==> config.mk <==
export PLATFORM = asap7
export DESIGN_NAME = calc_sequencer
export DESIGN_NICKNAME = d
export VERILOG_FILES = /design/src/rtl/calc_sequencer.sv
export SDC_FILE = /design/constraint.sdc
export NUM_CORES = 1
export LEC_CHECK = 0
export ABC_AREA = 1
export BUFFER_PORTS_ARGS = -buffer_cell BUFx3_ASAP7_75t_R
export CORE_ASPECT_RATIO = 0.8
export CORE_UTILIZATION = 47
export CORNER = WC
export DETAILED_ROUTE_END_ITERATION = 10
export GPL_TIMING_DRIVEN = 0
export PLACE_DENSITY = 0.7
export SYNTH_ARGS = -nofsm -noshare
export SYNTH_HDL_FRONTEND = slang
export SYNTH_SLANG_ARGS = --single-unit
export TNS_END_PERCENT = 1
==> constraint.sdc <==
# times in ps, capacitances in fF
create_clock -name clk -period 804 [get_ports clk]
set_input_delay 241.2 -clock clk [delete_from_list [all_inputs] [get_ports clk]]
set_output_delay 241.2 -clock clk [all_outputs]
set_load 5 [all_outputs]
==> src/rtl/calc_sequencer.sv <==
// Calculator operation sequencer: latches operands, loads an operand/op program
// into the processor's instruction memory, runs it for a fixed budget, returns the result.
module calc_sequencer #(
  parameter int DATA_W  = 32,
  parameter int ADDR_W  = 5,
  parameter int RUN_ALU = 11,
  parameter int RUN_DIV = 334
) (
  input  logic              clk,
  input  logic              reset_n,
  input  logic              start,
  input  logic              abort,
  input  logic [DATA_W-1:0] dato_a,
  input  logic [DATA_W-1:0] dato_b,
  input  logic [2:0]        operacion,
  output logic              write_ins,
  output logic [ADDR_W-1:0] ins_address,
  output logic [31:0]       ins,
  output logic              proc_run,
  input  logic [31:0]       resultado_in,
  output logic [31:0]       resultado,
  output logic              busy,
  output logic              ready,
  output logic              error,
  output logic [1:0]        error_code
);

  localparam int NB   = DATA_W / 8;
  localparam int IW   = ADDR_W + 1;
  localparam int RMAX = (RUN_ALU > RUN_DIV) ? RUN_ALU : RUN_DIV;
  localparam int CW   = $clog2(RMAX + 1);

  typedef enum logic [1:0] {S_IDLE, S_LOAD, S_RUN, S_DONE} state_t;

  state_t            r_state;
  logic [DATA_W-1:0] r_a, r_b;
  logic [2:0]        r_op;
  logic [IW-1:0]     r_idx;
  logic [CW-1:0]     r_cnt;
  logic              r_write, r_run, r_busy, r_ready, r_error;
  logic [ADDR_W-1:0] r_addr;
  logic [31:0]       r_ins, r_res;
  logic [1:0]        r_ecode;

  logic              w_is_div;
  logic [IW-1:0]     w_nwords;
  logic [CW-1:0]     w_last_cnt;
  logic [1:0]        w_k;
  logic [3:0]        w_r;
  logic [31:0]       w_word;

  // Byte k of an operand sits at bit 8k, so the immediate is rotated right by 2*(16-4k).
  function automatic logic [3:0] f_rot(input logic [1:0] k);
    return 4'd0 - {k, 2'b00};
  endfunction

  // Restoring division: $0 = quotient (shifted in), $2 = remainder, $3 = bit counter.
  function automatic logic [31:0] f_div_word(input logic [3:0] r, input logic is_mod);
    case (r)
      4'd0:    return 32'hF3A02000;
      4'd1:    return 32'hF3A03020;
      4'd2:    return 32'hF1B00080;
      4'd3:    return 32'hF0A22002;
      4'd4:    return 32'hF1520001;
      4'd5:    return 32'h20422001;
      4'd6:    return 32'h23800001;
      4'd7:    return 32'hF2433001;
      4'd8:    return 32'hF3530000;
      4'd9:    return 32'hF3A04000;
      4'd10:   return 32'h03A04001;
      4'd11:   return 32'hF3540000;
      4'd12:   return 32'h0AFFFFF4;
      4'd13:   return 32'hF1A00000;
      4'd14:   return is_mod ? 32'hF282F000 : 32'hF280F000;
      default: return 32'h0;
    endcase
  endfunction

  assign w_is_div   = (r_op == 3'd3) || (r_op == 3'd4);
  assign w_nwords   = IW'(2 * NB) + (w_is_div ? IW'(15) : IW'(1));
  assign w_last_cnt = w_is_div ? CW'(RUN_DIV - 1) : CW'(RUN_ALU - 1);

  always_comb begin
    w_k    = 2'd0;
    w_r    = 4'd0;
    w_word = 32'h0;
    if (r_idx < IW'(NB)) begin
      w_k    = r_idx[1:0];
      w_word = {12'hF38, 4'h0, 4'h0, f_rot(w_k), 8'(r_a >> {w_k, 3'b000})};
    end else if (r_idx < IW'(2 * NB)) begin
      w_k    = 2'(r_idx - IW'(NB));
      w_word = {12'hF38, 4'h1, 4'h1, f_rot(w_k), 8'(r_b >> {w_k, 3'b000})};
    end else begin
      w_r = 4'(r_idx - IW'(2 * NB));
      case (r_op)
        3'd0:    w_word = 32'hF08F0001;
        3'd1:    w_word = 32'hF04F0001;
        3'd2:    w_word = 32'hF000F001;
        default: w_word = f_div_word(w_r, r_op == 3'd4);
      endcase
    end
  end

  always_ff @(posedge clk or negedge reset_n) begin
    if (!reset_n) begin
      r_state <= S_IDLE;
      r_a     <= '0;
      r_b     <= '0;
      r_op    <= '0;
      r_idx   <= '0;
      r_cnt   <= '0;
      r_write <= 1'b0;
      r_addr  <= '0;
      r_ins   <= '0;
      r_run   <= 1'b0;
      r_res   <= '0;
      r_busy  <= 1'b0;
      r_ready <= 1'b0;
      r_error <= 1'b0;
      r_ecode <= '0;
    end else if (abort && r_state != S_IDLE) begin
      r_state <= S_IDLE;
      r_write <= 1'b0;
      r_run   <= 1'b0;
      r_busy  <= 1'b0;
      r_ready <= 1'b0;
    end else begin
      case (r_state)
        S_IDLE: begin
          r_busy  <= 1'b0;
          r_ready <= 1'b0;
          r_write <= 1'b0;
          r_run   <= 1'b0;
          if (start) begin
            r_a     <= dato_a;
            r_b     <= dato_b;
            r_op    <= operacion;
            r_error <= 1'b0;
            r_ecode <= 2'b00;
            if (operacion > 3'd4) begin
              r_ecode <= 2'b10;
              r_res   <= '0;
              r_state <= S_DONE;
            end else if ((operacion == 3'd3 || operacion == 3'd4) && dato_b == '0) begin
              r_ecode <= 2'b01;
              r_res   <= '0;
              r_state <= S_DONE;
            end else begin
              r_busy  <= 1'b1;
              r_idx   <= '0;
              r_state <= S_LOAD;
            end
          end
        end
        S_LOAD: begin
          if (r_idx < w_nwords) begin
            r_write <= 1'b1;
            r_addr  <= r_idx[ADDR_W-1:0];
            r_ins   <= w_word;
            r_idx   <= r_idx + 1'b1;
          end else begin
            r_write <= 1'b0;
            r_run   <= 1'b1;
            r_cnt   <= '0;
            r_state <= S_RUN;
          end
        end
        S_RUN: begin
          if (r_cnt == w_last_cnt) begin
            r_res   <= resultado_in;
            r_run   <= 1'b0;
            r_busy  <= 1'b0;
            r_ready <= 1'b1;
            r_error <= (r_ecode != 2'b00);
            r_state <= S_DONE;
          end else begin
            r_cnt <= r_cnt + 1'b1;
          end
        end
        default: begin
          // Error entries arrive with ready low and pulse it here; normal entries already pulsed.
          if (!r_ready) begin
            r_ready <= 1'b1;
            r_error <= (r_ecode != 2'b00);
          end else begin
            r_ready <= 1'b0;
            r_state <= S_IDLE;
          end
        end
      endcase
    end
  end

  assign write_ins   = r_write;
  assign ins_address = r_addr;
  assign ins         = r_ins;
  assign proc_run    = r_run;
  assign resultado   = r_res;
  assign busy        = r_busy;
  assign ready       = r_ready;
  assign error       = r_error;
  assign error_code  = r_ecode;

endmodule

==> results of run 1 <==
registers in the layout, indices dropped and copies added (netlist names):
signal       flops
proc_run         1
ready            1
ins_address      5
r_state          2
r_op             3
r_b             32
write_ins        1
resultado       32
error            1
busy             1
r_a             32
ins             27
r_cnt            9
error_code       2
r_idx            6
area by class of cell:
type | instances | area (um^2)
plain buffers | 53 | 4.29
tie cells | 156 | 6.82
repair buffers | 179 | 16.4
clock inverters | 8 | 0.685
flip-flops and latches | 155 | 58.8
multi-input cells | 602 | 60.8
well taps | 108 | 3.15
fillers | 1527 | 109
clock buffers | 23 | 4.33
inverters | 157 | 7.00
where the power goes:
part | switching, uW | total, uW | internal [uW]
clock network | 69.9 | 160 | 90.5
registers | 43.2 | 295 | 252
logic | 317 | 520 | 201
total | 430 | 975 | 543
worst paths after layout:
kind                          from       endpoint  slack [ps]  depth (start not counted)
max                        ins[30]        ins[30]         245                          3
min                        ins[16]        ins[16]          83                          1
max reg2reg                r_op[2]  resultado[22]         249                         11
min reg2reg                ins[16]        ins[16]          83                          1
max in group asynchronous  reset_n   resultado[6]         491                          3
min in group asynchronous  reset_n         r_a[1]         115                          1
through the flow:
step	util [%]	instance area, um^2	hold WS [ps]	power (uW)	setup slack (ps)
after floorplan	-	138	79.1	707	245
after global placement	57.5	156	82.3	812	170
after detailed placement	57.9	157	83.2	818	165
after CTS	59.7	162	83.2	978	238
after global routing	59.7	162	84.6	1010	224
final	59.7	162	82.9	975	245
critical path, stage by stage (launching register included):
cell	delay (ps)
DFFASRHQNx1	95
INVx1	31
BUFx2	33
BUFx3	33
logic make-up (layout without fill, tap and decap cells):
logic type	after synthesis	count (layout)	synth area share, %
AO/OA/AOI/OAI	299	299	24.7
buffers and inverters	210	420	8.62
flip-flops	155	155	44.9
other	2	156	0.0668
AND/OR/NAND/NOR	303	303	21.7
metal layers:
metal	GRT usage, %	share of wire, %
M2	27.5	41
M3	18.7	44
M4	3.42	12
M5	2.32	2.3
M6	0	0
M7	0	0
cell usage in the layout, fill, tap and decap left out, types with 6 or more instances in the layout:
master	instances
INVx1	148
AOI21x1	18
AOI22x1	13
OAI21x1	104
NAND2x1	87
OA21x2	21
AND3x1	17
INVx2	9
TIEHIx1	155
DFFASRHQNx1	155
AND2x2	29
NOR2x1	126
AO22x1	8
NAND3x1	19
OA22x2	6
OAI22x1	9
AO21x1	115
OR3x1	14
BUFx10	20
BUFx2	40
BUFx3	187
==> flow_summary.yaml, run 1 <==
placement:
  hpwl_um: 2330
  gp_congestion: 0.600
  port_buffers: 177
  dp_cells: 1410
floorplanning:
  die_area_um2: 350
  initial_core_util_pct: 48.2
  io_pins: 179
  row_count: 54
  dieWidth_um: 20.7
  die_h_um: 16.9
  core_um2: 272
cts:
  cts_sinks: 155
  cts_tree: "built"
  clkTransAtPathRegs_ps: 24
  cts_hold_buf: 0
  cts_setup_buffers: 0
  clock_latency_ps: 126
  cts_max_path_buffers: 2
  ctsResizeCount: 0
  root_buffer: "BUFx4"
  cts_buffers: 17
  h-tree-depth: 4
detailed_routing:
  wl_m2_um: 1220
  wl_um: 2970
  drtIter0Drc: 214
  ant_nets: 0
  dr_wl_m3_um: 1310
  drcViolationCount: 0
  m4WireLength_um: 368
  vias: 9719
  vias_per_cell: 6.74
  first_pass_iters: 4
  wl_per_cell_um: 2.06
power:
  cellLeakagePower_uw: 1.71
  ir_worst_vdd_mv: 2.12
  power.density_nw_per_um2: 6010
timing:
  period_share_pct: 69.6
  fmax_ghz: 1.79
  hold_violations: 0
  fin_crit_ps: 559
  finalMaxSlewViolations: 0
  rsz0062_at_grt: "false"
  tightest_slew_ps: 139
  max-slew-margin-rel_pct: 56.7
  finClkSkew_ps: 8.73
  finalSetupViolations: 0
  setup_tns_ps: 0
finish:
  insertedDiodeCount: 0
  area_growth_pct: 23.9
  fin_nets: 1424
  drive_gt1_share_pct: 25.3
  instances_no_fill: 1441
critical_path:
  arrival_ps: 318
  path_max_fanout: 3
  endpoint_kind: "primary output"
  cp-start-kind: "register"
  worst-setup-path-type: "register to primary output"
  required_ps: 563
run:
  max_cap_viol_count: 0
grt:
  grt_pass1_vias: 8873
  grt_pass1_wl_um: 4670
  grt_usage_pct: 10.5
  grt_max_degree: 70
  grt-ovfl-total: 0
synthesis:
  synth_area_leaders: "DFFASRHQNx1 (45%), OAI21x1 (9.3%), NOR2x1 (8.4%)"
  synth.avg_cell_area_um2: 0.135
  yosysMostFrequentCell: "DFFASRHQNx1"
  yosys-top-cells-count: "DFFASRHQNx1 (155), INVx1 (148), NOR2x1 (126)"
  synth-seq-cells: 155
  yosysWarnings: 1
  synth_cell_types: 32
  synthFlopType: "DFFASRHQNx1"
  async_flop_share_pct: 100
  yosys.area.top_type_share_pct: 44.9
  ys_seq_area_share_pct: 44.9
  syn_inst: 969
  synth_top_cell_by_area: "DFFASRHQNx1"
  netlist_area_um2: 131
run_status:
  status: "complete, no violations"
min_path:
  worstHoldPathType: "register to register"
No activity file was read; power rests on OpenSTA's default activity.
==> run 2: changes to the inputs <==
--- a/config.mk
+++ b/config.mk
@@ -12,7 +12,7 @@
 export CORNER = WC
 export DETAILED_ROUTE_END_ITERATION = 10
 export GPL_TIMING_DRIVEN = 0
-export PLACE_DENSITY = 0.7
+export PLACE_DENSITY = 0.73
 export SYNTH_ARGS = -nofsm -noshare
 export SYNTH_HDL_FRONTEND = slang
 export SYNTH_SLANG_ARGS = --single-unit
==> constraint.sdc (replaced) <==
# times in ps, capacitances in fF
create_clock -name clk -period 490 [get_ports clk]
set_input_delay 147 -clock clk [delete_from_list [all_inputs] [get_ports clk]]
set_output_delay 147 -clock clk [all_outputs]
set_load 5 [all_outputs]
==> run 2 against run 1 <==
  * Global-route usage about the same
  * Power up 69%
  * Wire length up 1.8%
  * Cell count up 1.8%
  * Worst setup slack worse by 240 ps
  * Sequential power up 63%
  * Critical endpoint is now error
  * Sequential share of layout area down 0.89 points
  * First-iteration DRC count up 11%
  * Largest power group unchanged
==> flow_summary.yaml, run 2 (synthesis results as in run 1) <==
finish:
  insertedDiodeCount: 0
  finish.utilization_pct: 61.2
  most-common-layout-cells: "BUFx3 (193), DFFASRHQNx1 (155), TIEHIx1 (155)"
  layout_commonest_cell: "BUFx3"
  instances_no_fill: 1467
  fin_nets: 1449
  area_growth_pct: 27.1
  drive_gt1_share_pct: 27.9
cts:
  h-tree-depth: 4
  clkTransAtPathRegs_ps: 27
  cts_tree: "built"
  cts_buffers: 17
  cts_max_path_buffers: 2
  root_buffer: "BUFx4"
  cts_hold_buf: 0
  clock_latency_ps: 127
  cts_sinks: 155
grt:
  grt_max_degree: 57
  grt_usage_pct: 10.5
  grt-ovfl-total: 0
  grt_pass1_wl_um: 4670
  grt_pass1_vias: 8840
critical_path:
  worstRegToRegCells: 10
  r2r-end: "error"
  worst-path-stages: 10
  crit_family: "simple AND/OR/NAND/NOR gates"
  path_max_fanout: 5
  endpoint_kind: "register"
  required_ps: 579
  arrival_ps: 573
  worst-setup-path-type: "register to register"
  startpoint: "r_cnt[0]"
  r2r-start: "r_cnt[0]"
  reg2reg_slack_ps: 6
  cpPeakStageDelay_ps: 123
  critical_path.most_common_cell: "OAI21x1"
  crit_slowest_cell: "DFFASRHQNx1"
  critical_path_buf_inv_count: 2
  crit_path_cell_trace: "NAND2x1, AND3x1, OAI21x1, OAI21x1, NAND2x2, BUFx6f, BUFx3, NOR2x2, NAND2x1, OAI21x1"
  cp-start-kind: "register"
power:
  switching_share_pct: 44.5
  p_int_uw: 912
  power.density_nw_per_um2: 9890
  power.switching_uw: 732
  combinationalPowerShare_pct: 54.9
  ir_worst_vdd_mv: 3.59
  p_seq_share_pct: 29.3
  pwr-share-clk_pct: 15.8
  cellLeakagePower_uw: 1.77
detailed_routing:
  drtIter0Drc: 237
  vias: 9810
  drcViolationCount: 0
  wl_m2_um: 1190
  wl_per_cell_um: 2.06
  first_pass_iters: 4
  vias_per_cell: 6.69
  top_layer_used: "M5"
  dr_wl_m3_um: 1350
  m4WireLength_um: 408
  ant_nets: 0
  wl_um: 3020
timing:
  tightest_slew_ps: 137
  fin_hold_ws_ps: 24.5
  hold_violations: 0
  finalMaxSlewViolations: 0
  max-slew-margin-rel_pct: 57.1
  fin_crit_ps: 484
  finalSetupViolations: 0
  layout_setup_ws_ps: 5.90
  period_share_pct: 98.8
  fmax_ghz: 2.07
  finClkSkew_ps: 9.66
  setup_tns_ps: 0
  rsz0062_at_grt: "true"
run:
  max_cap_viol_count: 0
placement:
  pre_cts_ws_ps: -56.0
  port_buffers: 177
  gp_congestion: 0.615
  hpwl_um: 2360
  dp_cells: 1410
run_status:
  status: "complete, no violations"
floorplanning:
  dieWidth_um: 20.7
  die_h_um: 16.9
  io_pins: 179
  initial_core_util_pct: 48.2
  core_um2: 272
  row_count: 54
  die_area_um2: 350
min_path:
  worstHoldPathType: "primary input to asynchronous set/reset pin"
==> run 2: metrics by stage <==
stage | area (um^2) | total power (uW)
global route | 166 | 1700
global placement | 156 | 1330
CTS | 165 | 1630
floorplan | 138 | 1160
detailed placement | 157 | 1340
finish | 166 | 1650
==> run 2: layout make-up <==
type,count,area (um^2)
buffer,53,4.75
clock buffer,19,3.65
clock inverter,13,2.16
fill,1517,105
inverter,157,7.16
multi-input combinational,602,61.4
sequential,155,58.8
tap,108,3.15
tie,156,6.82
timing repair buffer,204,18.5
==> run 2: metal layers <==
metal | vias up | global-route usage, %
M1 | 3702 | -
M2 | 5305 | 27.4
M3 | 713 | 18.9
M4 | 90 | 3.42
M5 | 0 | 2.33
M6 | 0 | 0
M7 | - | 0
==> run 2: power groups by stage <==
stage	logic [uW]	registers (uW)	clock network (uW)
after floorplan	682	478	0
after global placement	842	489	0
after detailed placement	850	489	0
after CTS	883	482	262
after global routing	944	487	272
final	904	482	260
==> run 2: worst max path at each step <==
stage                     slack (ps)             to
after floorplan                    8  resultado[19]
after global placement           -53  resultado[20]
after detailed placement         -56  resultado[20]
after CTS                         -4        ins[12]
after global routing              -6          error
final                              6          error
==> run 2: repair_timing <==
item / CTS / global route
pin swaps: 5 / 8
gates cloned: 1 / 0
endpoints found under the setup margin: 85 / 62
setup buffers: 10 / 14
resized for setup: 25 / 17
